==> src/rtl/timer_loader.sv <==
// MM:SS countdown register for the microwave: shifts in BCD keypad digits while idle,
// then counts down once per 1 Hz tick under start/stop/clear control.
module timer_loader (
  input  logic       clk,
  input  logic       resetn,
  input  logic [3:0] BCD_IN,
  input  logic       loadn,
  input  logic       pgt_1hz,
  input  logic       startn,
  input  logic       stopn,
  input  logic       clearn,
  output logic [3:0] sec_ones,
  output logic [3:0] sec_tens,
  output logic [3:0] min_ones,
  output logic [3:0] min_tens,
  output logic       running,
  output logic       done
);

  typedef enum logic [1:0] {StIdle, StRun, StPause, StDone} state_e;

  state_e      r_state;
  state_e      w_state_d;
  logic [15:0] r_time;
  logic [15:0] w_time_d;
  logic [15:0] w_time_dec;
  logic        r_loadn_q;
  logic        r_tick_q;
  logic        r_running;
  logic        r_done;
  logic        w_load;
  logic        w_tick;
  logic        w_zero;

  assign w_load = ~loadn & r_loadn_q;
  assign w_tick = pgt_1hz & ~r_tick_q;
  assign w_zero = (r_time == 16'h0000);

  // One-second BCD decrement; digits are taken as entered, so 0:99 counts 0:98, 0:97, ...
  always_comb begin
    logic [3:0] w_so, w_st, w_mo, w_mt;
    {w_mt, w_mo, w_st, w_so} = r_time;
    if (w_so != 4'd0) begin
      w_so = w_so - 4'd1;
    end else if (w_st != 4'd0) begin
      w_so = 4'd9;
      w_st = w_st - 4'd1;
    end else if ((w_mo != 4'd0) || (w_mt != 4'd0)) begin
      w_so = 4'd9;
      w_st = 4'd5;
      if (w_mo != 4'd0) begin
        w_mo = w_mo - 4'd1;
      end else begin
        w_mo = 4'd9;
        w_mt = w_mt - 4'd1;
      end
    end
    w_time_dec = {w_mt, w_mo, w_st, w_so};
  end

  // Priority: clearn > stopn > startn > tick > load.
  always_comb begin
    w_state_d = r_state;
    w_time_d  = r_time;
    if (!clearn) begin
      w_state_d = StIdle;
      w_time_d  = 16'h0000;
    end else begin
      unique case (r_state)
        StIdle: begin
          if (!stopn) begin
            w_state_d = StIdle;
          end else if (!startn) begin
            if (!w_zero) w_state_d = StRun;
          end else if (w_load && (BCD_IN <= 4'd9)) begin
            w_time_d = {r_time[11:0], BCD_IN};
          end
        end
        StRun: begin
          if (!stopn) begin
            w_state_d = StPause;
          end else if (w_tick) begin
            w_time_d = w_time_dec;
            if (w_time_dec == 16'h0000) w_state_d = StDone;
          end
        end
        StPause: begin
          if (stopn && !startn) w_state_d = StRun;
        end
        StDone: begin
          w_state_d = StDone;
        end
      endcase
    end
  end

  always_ff @(posedge clk or negedge resetn) begin
    if (!resetn) begin
      r_state   <= StIdle;
      r_time    <= 16'h0000;
      r_loadn_q <= 1'b1;
      r_tick_q  <= 1'b0;
      r_running <= 1'b0;
      r_done    <= 1'b0;
    end else begin
      r_state   <= w_state_d;
      r_time    <= w_time_d;
      r_loadn_q <= loadn;
      r_tick_q  <= pgt_1hz;
      r_running <= (w_state_d == StRun);
      r_done    <= (w_state_d == StDone);
    end
  end

  assign {min_tens, min_ones, sec_tens, sec_ones} = r_time;
  assign running = r_running;
  assign done    = r_done;

endmodule

==> config.mk <==
export PLATFORM = ihp-sg13g2
export DESIGN_NAME = timer_loader
export DESIGN_NICKNAME = d
export VERILOG_FILES = /design/src/rtl/timer_loader.sv
export SDC_FILE = /design/constraint.sdc
export NUM_CORES = 1
export LEC_CHECK = 0
export BUFFER_PORTS_ARGS = -buffer_cell sg13g2_buf_2
export CORE_MARGIN = 22
export CORE_UTILIZATION = 50
export DETAILED_ROUTE_END_ITERATION = 12
export GPL_ROUTABILITY_DRIVEN = 0
export PLACE_DENSITY = 0.75
export SLEW_MARGIN = 20
export SYNTH_ARGS = -nofsm -noshare
export SYNTH_HDL_FRONTEND = slang
export SYNTH_SLANG_ARGS = --single-unit
==> constraint.sdc <==
create_clock -name clk -period 1.6 [get_ports clk]
set_input_delay 0.4 -clock clk [delete_from_list [all_inputs] [get_ports clk]]
set_output_delay 0.4 -clock clk [all_outputs]
set_load 0.1 [all_outputs]
==> insert_results.sql, run 1 <==
INSERT INTO impl_metrics (metric_group, metric, value, unit) VALUES
('detailed_routing', 'wirelength', '5.97', 'mm'),
('detailed_routing', 'route.detailed.vias_per_inst', '6.82', ''),
('detailed_routing', 'routedLengthmetal2', '2.82', 'mm'),
('synthesis', 'synthesis.yosys.warnings', '1', ''),
('detailed_routing', 'route.detailed.wl_per_inst', '25.5', 'µm'),
('synthesis', 'synth_area_per_cell', '14.1', 'µm²'),
('synthesis', 'synth_ff_type', 'sg13g2_dfrbpq_1', ''),
('run_status', 'run_status', 'completed', ''),
('final_layout', 'final_util', '0.592', ''),
('final_layout', 'fillCellCount', '309', ''),
('clocking', 'clock-sinks', '22', ''),
('timing', 'period_minus_slack', '1.48', 'ns'),
('detailed_routing', 'drc_errors', '0', ''),
('final_layout', 'layout.cell_area.non_filler', '0.00306', 'mm²'),
('global_route', 'globalRouteOverflowTotal', '0', ''),
('final_layout', 'commonest_non_fill_non_tap_cell_in_the_layout', 'sg13g2_buf_2', ''),
('timing', 'timing.clock.skew', '0.00806', 'ns'),
('final_layout', 'antennaDiodeCount', '0', ''),
('synthesis', 'synth_cell_type_count', '23', ''),
('timing', 'worst_slew_pin_slew', '0.314', 'ns'),
('critical_path', 'cp.arrival', '1.54', 'ns'),
('detailed_routing', 'first_iter_violations', '97', ''),
('critical_path', 'critPathMaxFanout', '8', ''),
('critical_path', 'reg2reg_slack', '0.12', 'ns'),
('clocking', 'buffer_depth_of_the_longest_clock_path', '2', ''),
('floorplanning', 'starting_density_of_the_core', '0.508', ''),
('floorplanning', 'io-pin-count', '29', ''),
('final_layout', 'share_of_cells_above_drive_strength_1', '0.184', ''),
('timing', 'finalHoldViolCount', '0', ''),
('clocking', 'tritoncts', 'built', ''),
('critical_path', 'timing.critical_path.from_type', 'flop', ''),
('timing', 'setup_total_negative_slack', '0', 'ns'),
('floorplanning', 'die_h', '117', 'µm'),
('clocking', 'post_cts_hold_buffer_count', '0', ''),
('final_layout', 'finalNetCount', '245', ''),
('timing', 'maxClockFrequency', '0.674', 'GHz'),
('synthesis', 'syn-num-nets', '198', ''),
('min_path', 'hold_start', 'pgt_1hz', ''),
('timing', 'rsz0062_at_grt', 'false', ''),
('global_route', 'global_route.usage.total', '0.0615', ''),
('floorplanning', 'core_area', '0.00517', 'mm²'),
('floorplanning', 'nWellTaps', '0', ''),
('placed_design', 'post_dp_cell_area', '0.00298', 'mm²'),
('final_layout', 'ff_latch_area', '0.00109', 'mm²'),
('critical_path', 'r2r-end', 'done', ''),
('synthesis', 'share_of_the_yosys_chip_area_belonging_to_registers', '0.410', ''),
('detailed_routing', 'drt_pass1_iterations', '4', ''),
('critical_path', 'worst-endpoint-required', '1.66', 'ns'),
('clocking', 'ctsResizeCount', '0', ''),
('timing', 'maxSlewViolCount', '0', ''),
('synthesis', 'ys_ff_latch', '22', ''),
('placed_design', 'dpl.cell_count', '227', ''),
('critical_path', 'r2r.worst_path.cells', '6', ''),
('synthesis', 'post_synth_inst_count', '187', ''),
('pwr', 'powerDensity', '351', 'mW/mm²'),
('floorplanning', 'placementRows', '19', ''),
('detailed_routing', 'metal3WireLength', '2.58', 'mm'),
('global_route', 'antenna_violations_before_repair', '0', ''),
('min_path', 'min_delay_path_depth', '1', ''),
('final_layout', 'final_cell_mix', 'sg13g2_buf_2 (28), sg13g2_buf_1 (24), sg13g2_o21ai_1 (22)', ''),
('pwr', 'vdd_ir_drop_max', '3.50', 'mV'),
('min_path', 'worst_hold_path.endpoint', 'r_tick_q', ''),
('timing', 'final_setup_vio_count', '0', ''),
('critical_path', 'timing.rr.start', 'r_time[6]', ''),
('global_route', 'grt_pass1_wl', '9.38', 'mm'),
('min_path', 'hp-class', 'input port to flop', ''),
('placed_design', 'hpwlAfterDp', '4.65', 'mm'),
('pwr', 'p_leak', '143', 'nW'),
('clocking', 'clkTransAtPathRegs', '0.05', 'ns'),
('placed_design', 'port_buffers', '28', ''),
('timing', 'relSlewSlack', '0.875', '');
-- metrics by stage --
stage	setup WS [ns]	hold slack, ns	total power, mW
after floorplan	0.0442	0.365	0.810
after global placement	0.108	0.318	0.840
after detailed placement	0.0453	0.320	0.842
after CTS	0.135	0.282	1.08
after global routing	0.0246	0.265	1.11
final	0.117	0.292	1.08
-- worst max-delay path, stage by stage, from the launching register on --
cell and delay, ns:
sg13g2_dfrbpq_1 0.26, sg13g2_nor4_2 0.28, sg13g2_nand4_1 0.30, sg13g2_a22oi_1 0.16
sg13g2_nand4_1 0.16, sg13g2_nor2b_1 0.12, sg13g2_nor3_2 0.07
-- cells by family (layout without fill, tap and decap cells) --
kind of cell | Yosys count | count (layout) | share of synthesized area
mux | 1 | 1 | 0.00690
flops | 22 | 22 | 0.410
compound gates | 54 | 54 | 0.210
buf+inv | 21 | 68 | 0.0580
simple gates | 89 | 89 | 0.315
-- report_power, final --
| part | total, mW | switching, mW | internal, mW |
|---|---|---|---|
| Clock | 0.243 | 0.124 | 0.119 |
| Sequential | 0.750 | 0.00321 | 0.747 |
| Combinational | 0.0827 | 0.0528 | 0.0299 |
-- worst max-delay path by stage --
stage / startpoint / end / slack (ns)
finish: r_time[6] / done / 0.12
global route: r_time[6] / done / 0.02
CTS: r_time[6] / done / 0.14
detailed placement: startn / r_time[14] / 0.05
global placement: BCD_IN[2] / r_time[9] / 0.11
floorplan: r_time[0] / done / 0.04
-- flip-flops by register name, indices dropped and copies added (netlist names) --
| name | count |
|---|---|
| running | 1 |
| r_loadn_q | 1 |
| done | 1 |
| r_state | 2 |
| r_tick_q | 1 |
| r_time | 16 |
-- cell type report --
| cell class | instances | share of cell area |
|---|---|---|
| flip-flops and latches | 22 | 0.356 |
| clock buffers | 5 | 0.0237 |
| clock inverters | 2 | 0.00356 |
| inverters | 9 | 0.0160 |
| multi-input cells | 144 | 0.461 |
| repair buffers | 52 | 0.140 |
-- per-layer routing --
layer	vias to the layer above	part of all wire	track usage
Metal1	783	-	-
Metal2	727	0.47	0.158
Metal3	87	0.43	0.0918
Metal4	0	0.096	0.00559
Metal5	-	0	0
-- Yosys cell counts, drive strengths merged (4+ instances only) --
| cell | instances | area (µm²) |
|---|---|---|
| inv | 9 | 49.0 |
| nor2b | 14 | 127 |
| nand3 | 8 | 72.6 |
| a22oi | 14 | 152 |
| dfrbpq | 22 | 1080 |
| nor4 | 10 | 120 |
| nand2 | 17 | 123 |
| o21ai | 22 | 200 |
| or4 | 4 | 58.1 |
| a21o | 9 | 114 |
| a21oi | 8 | 72.6 |
| nand4 | 5 | 54.4 |
| nor2 | 11 | 79.8 |
| nand2b | 4 | 36.3 |
| nor3 | 8 | 79.8 |
| buf | 12 | 103 |
| and2 | 7 | 63.5 |
Power figures use the tool's default switching activity.
==> inputs of run 2 (changes only) <==
--- a/config.mk
+++ b/config.mk
@@ -5,11 +5,13 @@
 export SDC_FILE = /design/constraint.sdc
 export NUM_CORES = 1
 export LEC_CHECK = 0
+export ABC_AREA = 1
 export BUFFER_PORTS_ARGS = -buffer_cell sg13g2_buf_2
 export CORE_MARGIN = 22
 export CORE_UTILIZATION = 50
 export DETAILED_ROUTE_END_ITERATION = 12
 export GPL_ROUTABILITY_DRIVEN = 0
+export HOLD_SLACK_MARGIN = 0.15
 export PLACE_DENSITY = 0.75
 export SLEW_MARGIN = 20
 export SYNTH_ARGS = -nofsm -noshare
==> run 2 against run 1 <==
Non-clock buffer count fell by 7. Sequential share of layout area decreased by 0.77 points. Final cell count rose by 13%. Design area is 1.4% higher. First-iteration DRC count is 16% lower. Worst setup slack improved by 0.034 ns. Core utilization rose by 0.41 points. Clock power about the same. Largest cell class unchanged.
==> insert_results.sql, run 2 <==
INSERT INTO impl_metrics (metric_group, metric, value, unit) VALUES
('global_route', 'grt_pass1_wl', '8.75', 'mm'),
('detailed_routing', 'dr_wl_metal4', '242', 'µm'),
('timing', 'timing.clock.skew', '0.00658', 'ns'),
('critical_path', 'timing.critical_path.from_type', 'flop', ''),
('final_layout', 'multiInputGateArea', '0.00137', 'mm²'),
('placed_design', 'dpl.cell_count', '256', ''),
('clocking', 'cts_htree_levels', '2', ''),
('pwr', 'comb_power_share', '0.123', ''),
('timing', 'maxSlewViolCount', '0', ''),
('synthesis', 'netlist.area_leader.share', '0.405', ''),
('synthesis', 'syn-num-nets', '229', ''),
('timing', 'rsz0062_at_grt', 'false', ''),
('timing', 'drv_fanout', '0', ''),
('pwr', 'vdd_ir_drop_max', '3.58', 'mV'),
('synthesis', 'synth_ff_type', 'sg13g2_dfrbpq_1', ''),
('clocking', 'tritoncts', 'built', ''),
('min_path', 'hp-class', 'input port to flop', ''),
('critical_path', 'worst-endpoint-required', '1.67', 'ns'),
('min_path', 'worst_hold_path.endpoint', 'r_tick_q', ''),
('critical_path', 'reg2reg_slack', '0.15', 'ns'),
('global_route', 'largest_net_degree_at_the_start_of_global_routing', '9', ''),
('timing', 'maxClockFrequency', '0.690', 'GHz'),
('global_route', 'globalRouteOverflowTotal', '0', ''),
('clocking', 'clock-sinks', '22', ''),
('detailed_routing', 'antenna_violating_nets_post_route', '0', ''),
('critical_path', 'cp.arrival', '1.52', 'ns'),
('floorplanning', 'die_h', '117', 'µm'),
('floorplanning', 'placementRows', '19', ''),
('floorplanning', 'core_area', '0.00521', 'mm²'),
('critical_path', 'maximum_single_stage_delay_on_the_critical_path', '0.21', 'ns'),
('pwr', 'internal_power', '0.915', 'mW'),
('detailed_routing', 'routedLengthmetal2', '2.67', 'mm'),
('timing', 'setup_total_negative_slack', '0', 'ns'),
('clocking', 'buffer_depth_of_the_longest_clock_path', '2', ''),
('critical_path', 'cpMostUsedCell', 'sg13g2_nand2_1', ''),
('critical_path', 'endpoint_kind', 'flop', ''),
('global_route', 'groute.layer.metal4.usage', '0.00278', ''),
('detailed_routing', 'drc_errors', '0', ''),
('pwr', 'total_net_switching_power', '0.221', 'mW'),
('critical_path', 'worstPathCellList', 'nor2_2, nand3_1, buf_1, nor2_2, buf_8, nand2_2, nand2_1, nand2_1, nor2_1, nand2_1, nor2_1, nand2_1, nand2_2, nand2_2, nor2_2', ''),
('detailed_routing', 'first_iter_violations', '81', ''),
('final_layout', 'area.growth.synth_to_final', '16.5', '%'),
('global_route', 'grt_pass1_vias', '1487', ''),
('timing', 'worst_slew_pin_slew', '0.254', 'ns'),
('clocking', 'cts-root-buf', 'sg13g2_buf_4', ''),
('critical_path', 'timing.rr.start', 'r_time[1]', ''),
('clocking', 'worstSkewPairLatency', '0.20', 'ns'),
('final_layout', 'commonest_non_fill_non_tap_cell_in_the_layout', 'sg13g2_nand2_1', ''),
('floorplanning', 'nWellTaps', '0', ''),
('global_route', 'global_route.usage.total', '0.0574', ''),
('final_layout', 'top_register', 'r_time', ''),
('synthesis', 'synth.cell_area', '0.00266', 'mm²'),
('synthesis', 'synthTopCellsByCount', 'sg13g2_nand2_1 (51), sg13g2_nand3_1 (29), sg13g2_o21ai_1 (29), sg13g2_inv_1 (27), sg13g2_nor2_1 (23)', ''),
('final_layout', 'layout_top_registers', 'r_time: 16 flops, r_state: 2 flops', ''),
('synthesis', 'share_of_the_yosys_chip_area_belonging_to_registers', '0.405', ''),
('timing', 'final_setup_vio_count', '0', ''),
('pwr', 'swShare', '0.194', ''),
('pwr', 'p_leak', '143', 'nW'),
('synthesis', 'synthesis.yosys.warnings', '1', ''),
('pwr', 'power.share.sequential', '0.662', ''),
('floorplanning', 'die_w', '117', 'µm'),
('final_layout', 'ff_latch_area', '0.00108', 'mm²'),
('critical_path', 'r2r-end', 'r_state[1]', ''),
('detailed_routing', 'metal3WireLength', '2.48', 'mm'),
('pwr', 'power.total', '1.14', 'mW'),
('floorplanning', 'starting_density_of_the_core', '0.512', ''),
('pwr', 'pwr-share-clk', '0.215', ''),
('run_status', 'run_status', 'completed', ''),
('final_layout', 'final-instance-count-excl-fill', '264', ''),
('final_layout', 'final_cell_mix', 'sg13g2_nand2_1 (51), sg13g2_inv_1 (29), sg13g2_nand3_1 (29), sg13g2_o21ai_1 (29), sg13g2_buf_2 (29)', ''),
('timing', 'layout_worst_path_cycle_share', '0.905', ''),
('floorplanning', 'die_area', '0.0137', 'mm²'),
('synthesis', 'synth_cell_type_count', '19', ''),
('min_path', 'min_delay_path_depth', '1', ''),
('timing', 'finalHoldViolCount', '0', ''),
('clocking', 'clkTransAtPathRegs', '0.05', 'ns'),
('synthesis', 'synth_top_cells_by_area', 'sg13g2_dfrbpq_1 (40%), sg13g2_nand2_1 (14%), sg13g2_nand3_1 (9.9%)', ''),
('run', 'maxCapViolCount', '0', ''),
('synthesis', 'synth_largest_area_cell', 'sg13g2_dfrbpq_1', ''),
('timing', 'relSlewSlack', '0.899', ''),
('critical_path', 'r2r.worst_path.cells', '15', ''),
('global_route', 'grt_util_metal2', '0.139', ''),
('final_layout', 'share_of_cells_above_drive_strength_1', '0.216', ''),
('critical_path', 'critPathMaxFanout', '8', ''),
('detailed_routing', 'route.vias.total', '1522', ''),
('min_path', 'hold_start', 'pgt_1hz', ''),
('final_layout', 'antennaDiodeCount', '0', ''),
('global_route', 'antenna_violations_before_repair', '0', ''),
('critical_path', 'critPathSlowestCell', 'sg13g2_dfrbpq_2', ''),
('timing', 'period_minus_slack', '1.45', 'ns'),
('timing', 'final.hold.worst_slack', '0.302', 'ns'),
('global_route', 'top_usage_layer_grt', 'Metal2', ''),
('detailed_routing', 'route.detailed.wl_per_inst', '20.4', 'µm'),
('detailed_routing', 'drt_pass1_iterations', '4', ''),
('placed_design', 'port_buffers', '28', ''),
('clocking', 'cts-buffers-inserted', '5', ''),
('detailed_routing', 'wirelength', '5.39', 'mm'),
('synthesis', 'synth.most_common_cell', 'sg13g2_nand2_1', ''),
('final_layout', 'largest_register_ffs', '16', ''),
('synthesis', 'post_synth_inst_count', '218', ''),
('floorplanning', 'io-pin-count', '29', ''),
('final_layout', 'finalNetCount', '275', ''),
('placed_design', 'hpwlAfterDp', '4.27', 'mm'),
('detailed_routing', 'route.detailed.vias_per_inst', '5.77', ''),
('synthesis', 'ys_ff_latch', '22', ''),
('synthesis', 'synth_area_per_cell', '12.2', 'µm²'),
('pwr', 'powerDensity', '366', 'mW/mm²'),
('final_layout', 'fillCellCount', '314', ''),
('critical_path', 'timing_worst_setup_path_type', 'flop to flop', ''),
('global_route', 'metal3_usage_in_global_routing', '0.0936', '');
[run 2: cell count changes in the layout (fill, tap and decap cells not counted), sizes merged, moves of 8 or more]
cell   previous run  this run
a22oi            14         0
nand2            17        57
nor4             10         0
a21o              9         1
inv              11        32
nor2b            14         1
nor2             11        30
nand3             8        29
[run 2: metal layers]
layer | vias to the layer above | part of all wire
Metal4 | 0 | 0.045
Metal2 | 672 | 0.50
Metal3 | 45 | 0.46
Metal1 | 805 | -
Metal5 | - | 0
[run 2: worst max-delay path: cells and delay by family, from the launching register on]
family / cells / cell delay, ns
buffers and inverters: 2 / 0.21
flip-flops: 1 / 0.21
AND/OR/NAND/NOR: 13 / 0.90
[run 2: how the worst max path moves through the flow]
stage,from,endpoint,slack [ns]
after floorplan,r_time[1],done,0.01
after global placement,r_time[1],done,0.1
after detailed placement,r_time[1],done,0.09
after CTS,r_time[1],done,0.06
after global routing,r_time[1],done,0.02
final,r_time[1],r_state[1],0.15
[run 2: cell type report]
type | count | share of cell area
clock inverters | 2 | 0.00351
flip-flops and latches | 22 | 0.349
repair buffers | 45 | 0.127
clock buffers | 5 | 0.0234
inverters | 30 | 0.0544
multi-input cells | 160 | 0.443
[run 2: cell families (layout without fill, tap and decap cells)]
| kind of cell | Yosys count | in the layout | synth area share |
|---|---|---|---|
| simple gates | 120 | 120 | 0.369 |
| buf+inv | 36 | 82 | 0.0824 |
| flops | 22 | 22 | 0.405 |
| xor+xnor | 2 | 2 | 0.0109 |
| compound gates | 38 | 38 | 0.133 |
[run 2: what timing repair did]
item | in CTS | in global routing
gates resized for setup | 0 | 7
hold buffers | 0 | 0
setup buffers | 0 | 1
setup endpoints to repair | 0 | 3
[run 2: per-stage QoR]
stage	worst slack, ns	cell area, µm²	util
floorplan	0.0142	2660	-
global placement	0.0974	2980	0.573
detailed placement	0.0924	2980	0.573
CTS	0.0633	3070	0.589
global route	0.0181	3100	0.596
finish	0.152	3100	0.596
[run 2: power by group through the flow]
stage          sequential (mW)  clock, mW  combinational (mW)
3_3_place_gp             0.761          0               0.131
4_1_cts                  0.752      0.252               0.132
3_5_place_dp             0.762          0               0.132
5_1_grt                  0.752      0.275               0.155
6_report                 0.752      0.244               0.140
2_1_floorplan            0.776          0              0.0771
==> inputs of run 3 (changes only) <==
--- a/config.mk
+++ b/config.mk
@@ -7,12 +7,14 @@
 export LEC_CHECK = 0
 export ABC_AREA = 1
 export BUFFER_PORTS_ARGS = -buffer_cell sg13g2_buf_2
+export CORE_ASPECT_RATIO = 0.6
 export CORE_MARGIN = 22
-export CORE_UTILIZATION = 50
+export CORE_UTILIZATION = 35
 export DETAILED_ROUTE_END_ITERATION = 12
 export GPL_ROUTABILITY_DRIVEN = 0
+export GPL_TIMING_DRIVEN = 0
 export HOLD_SLACK_MARGIN = 0.15
-export PLACE_DENSITY = 0.75
+export PLACE_DENSITY = 0.56
 export SLEW_MARGIN = 20
 export SYNTH_ARGS = -nofsm -noshare
 export SYNTH_HDL_FRONTEND = slang
==> run 3 against run 2 <==
Sequential power is essentially flat. Critical path depth is the same. Die area grew 28%. Sequential share of layout area shrank 0.063 points. Final cell count grew 0.38%. Largest power group unchanged. Non-clock buffer count grew 1. Clock power grew 3%.
==> insert_results.sql, run 3 (synthesis gave the netlist of run 2 again) <==
INSERT INTO impl_metrics (metric_group, metric, value, unit) VALUES
('floorplanning', 'io-pin-count', '29', ''),
('global_route', 'top_usage_layer_grt', 'Metal3', ''),
('final_layout', 'antennaDiodeCount', '0', ''),
('detailed_routing', 'first_iter_violations', '69', ''),
('detailed_routing', 'wirelength', '6.16', 'mm'),
('critical_path', 'worst-endpoint-required', '1.67', 'ns'),
('detailed_routing', 'route.vias.total', '1473', ''),
('final_layout', 'finalNetCount', '276', ''),
('clocking', 'buffer_depth_of_the_longest_clock_path', '2', ''),
('final_layout', 'final_util', '0.431', ''),
('detailed_routing', 'drt_pass1_iterations', '4', ''),
('critical_path', 'reg2reg_slack', '0.13', 'ns'),
('run', 'maxCapViolCount', '0', ''),
('timing', 'timing.clock.skew', '0.00253', 'ns'),
('timing', 'worst_slew_pin_slew', '0.274', 'ns'),
('global_route', 'grt_pass1_vias', '1598', ''),
('run_status', 'run_status', 'completed', ''),
('timing', 'layout_worst_path_cycle_share', '0.920', ''),
('final_layout', 'area.growth.synth_to_final', '16.9', '%'),
('clocking', 'clock-sinks', '22', ''),
('global_route', 'largest_net_degree_at_the_start_of_global_routing', '9', ''),
('pwr', 'powerDensity', '368', 'mW/mm²'),
('global_route', 'metal3_usage_in_global_routing', '0.0993', ''),
('floorplanning', 'die_area', '0.0175', 'mm²'),
('detailed_routing', 'route.detailed.wl_per_inst', '23.2', 'µm'),
('critical_path', 'cp.arrival', '1.55', 'ns'),
('global_route', 'groute.layer.metal4.usage', '0.00106', ''),
('timing', 'maxSlewViolCount', '0', ''),
('critical_path', 'timing_worst_setup_path_type', 'flop to flop', ''),
('pwr', 'vdd_ir_drop_max', '5.63', 'mV'),
('critical_path', 'timing.critical_path.from_type', 'flop', ''),
('critical_path', 'critPathMaxFanout', '8', ''),
('timing', 'maxClockFrequency', '0.679', 'GHz'),
('detailed_routing', 'antenna_violating_nets_post_route', '0', ''),
('global_route', 'global_route.usage.total', '0.0492', ''),
('timing', 'final_setup_vio_count', '0', ''),
('final_layout', 'commonest_non_fill_non_tap_cell_in_the_layout', 'sg13g2_nand2_1', ''),
('final_layout', 'final-instance-count-excl-fill', '265', ''),
('timing', 'drv_fanout', '0', ''),
('clocking', 'cts-buffers-inserted', '5', ''),
('clocking', 'cts_htree_levels', '2', ''),
('clocking', 'tritoncts', 'built', ''),
('placed_design', 'port_buffers', '28', ''),
('global_route', 'grt_pass1_wl', '9.53', 'mm'),
('floorplanning', 'die_w', '157', 'µm'),
('final_layout', 'multiInputGateArea', '0.00138', 'mm²'),
('placed_design', 'place_worst_setup_slack', '-0.167', 'ns'),
('final_layout', 'layout_top_registers', 'r_time: 16 flops, r_state: 2 flops', ''),
('placed_design', 'dpl.cell_count', '255', ''),
('global_route', 'globalRouteOverflowTotal', '0', ''),
('min_path', 'hp-class', 'input port to flop', ''),
('timing', 'relSlewSlack', '0.891', ''),
('final_layout', 'final_cell_mix', 'sg13g2_nand2_1 (50), sg13g2_inv_1 (29), sg13g2_nand3_1 (29), sg13g2_o21ai_1 (29), sg13g2_buf_2 (29)', ''),
('detailed_routing', 'drc_errors', '0', ''),
('global_route', 'grt_util_metal2', '0.0955', ''),
('global_route', 'antenna_violations_before_repair', '0', ''),
('placed_design', 'hpwlAfterDp', '4.79', 'mm'),
('final_layout', 'ff_latch_area', '0.00108', 'mm²'),
('floorplanning', 'nWellTaps', '0', ''),
('clocking', 'cts-root-buf', 'sg13g2_buf_4', ''),
('clocking', 'clkTransAtPathRegs', '0.05', 'ns'),
('timing', 'final.hold.worst_slack', '0.302', 'ns'),
('detailed_routing', 'route.detailed.vias_per_inst', '5.56', ''),
('floorplanning', 'die_h', '112', 'µm'),
('floorplanning', 'placementRows', '17', ''),
('final_layout', 'fillCellCount', '481', ''),
('floorplanning', 'core_area', '0.00722', 'mm²'),
('floorplanning', 'starting_density_of_the_core', '0.369', ''),
('pwr', 'power.total', '1.15', 'mW'),
('timing', 'final.setup.worst_slack', '0.127', 'ns'),
('timing', 'period_minus_slack', '1.47', 'ns'),
('pwr', 'p_leak', '265', 'nW'),
('critical_path', 'endpoint_kind', 'flop', ''),
('timing', 'finalHoldViolCount', '0', ''),
('final_layout', 'largest_register_ffs', '16', ''),
('final_layout', 'share_of_cells_above_drive_strength_1', '0.226', ''),
('final_layout', 'top_register', 'r_time', ''),
('clocking', 'worstSkewPairLatency', '0.19', 'ns');
==> run 3: cell count changes in the layout (fill, tap and decap cells not counted), sizes merged <==
| cell | delta |
|---|---|
| buf | +1 |
==> run 3: final cells by class <==
| type | instances | share of cell area |
|---|---|---|
| Clock inverter | 2 | 0.00350 |
| Sequential cell | 22 | 0.348 |
| Clock buffer | 5 | 0.0233 |
| Buffer | 6 | 0.0163 |
| Timing Repair Buffer | 40 | 0.112 |
| Multi-Input combinational cell | 160 | 0.442 |
| Inverter | 30 | 0.0542 |
==> run 3: metal layers <==
layer   vias up  part of all wire  wire, µm
Metal1      804                 -         -
Metal5        -                 0         0
Metal4        0             0.012        75
Metal2      653              0.44      2710
Metal3       16              0.55      3370
==> run 3: metrics by stage <==
step	area [µm²]	TNS, ns
2_1_floorplan	2660	0
5_1_grt	3110	-0.00302
4_1_cts	3070	0
3_5_place_dp	2980	-1.19
6_report	3110	0
3_3_place_gp	2920	-0.846
==> run 3: timing repair <==
item | 4_1_cts | 5_1_grt
pin swaps | 0 | 1
setup endpoints to repair | 3 | 13
hold buffers | 0 | 0
resized for setup | 1 | 8
setup buffers | 0 | 3
==> run 3: worst max-delay path, cell delays in order (launching register included) <==
cell	delay, ns
sg13g2_dfrbpq_2	0.21
sg13g2_nor2_2	0.09
sg13g2_nand3_1	0.08
sg13g2_buf_4	0.11
sg13g2_nor2_2	0.07
sg13g2_buf_4	0.14
sg13g2_nand2_2	0.10
sg13g2_nand2_2	0.05
sg13g2_nand2_1	0.05
sg13g2_nor2_1	0.06
sg13g2_nand3_1	0.07
sg13g2_nor2b_1	0.06
sg13g2_nand2_1	0.08
sg13g2_nand2_2	0.06
sg13g2_nand2_2	0.06
sg13g2_nor2_2	0.05
==> run 3: report_power, final <==
part / switching (mW) / internal [mW]
sequential: 0.00324 / 0.749
clock: 0.133 / 0.119
combinational: 0.0969 / 0.0452
==> run 3: path summary, 6_finish.rpt <==
kind / from / depth (start not counted) / endpoint
max reg2reg: r_time[1] / 15 / done
max in group asynchronous: resetn / 3 / r_tick_q
min reg2reg: r_state[0] / 2 / r_state[0]
min: pgt_1hz / 1 / r_tick_q
min in group asynchronous: resetn / 2 / r_time[14]
max: r_time[1] / 15 / done
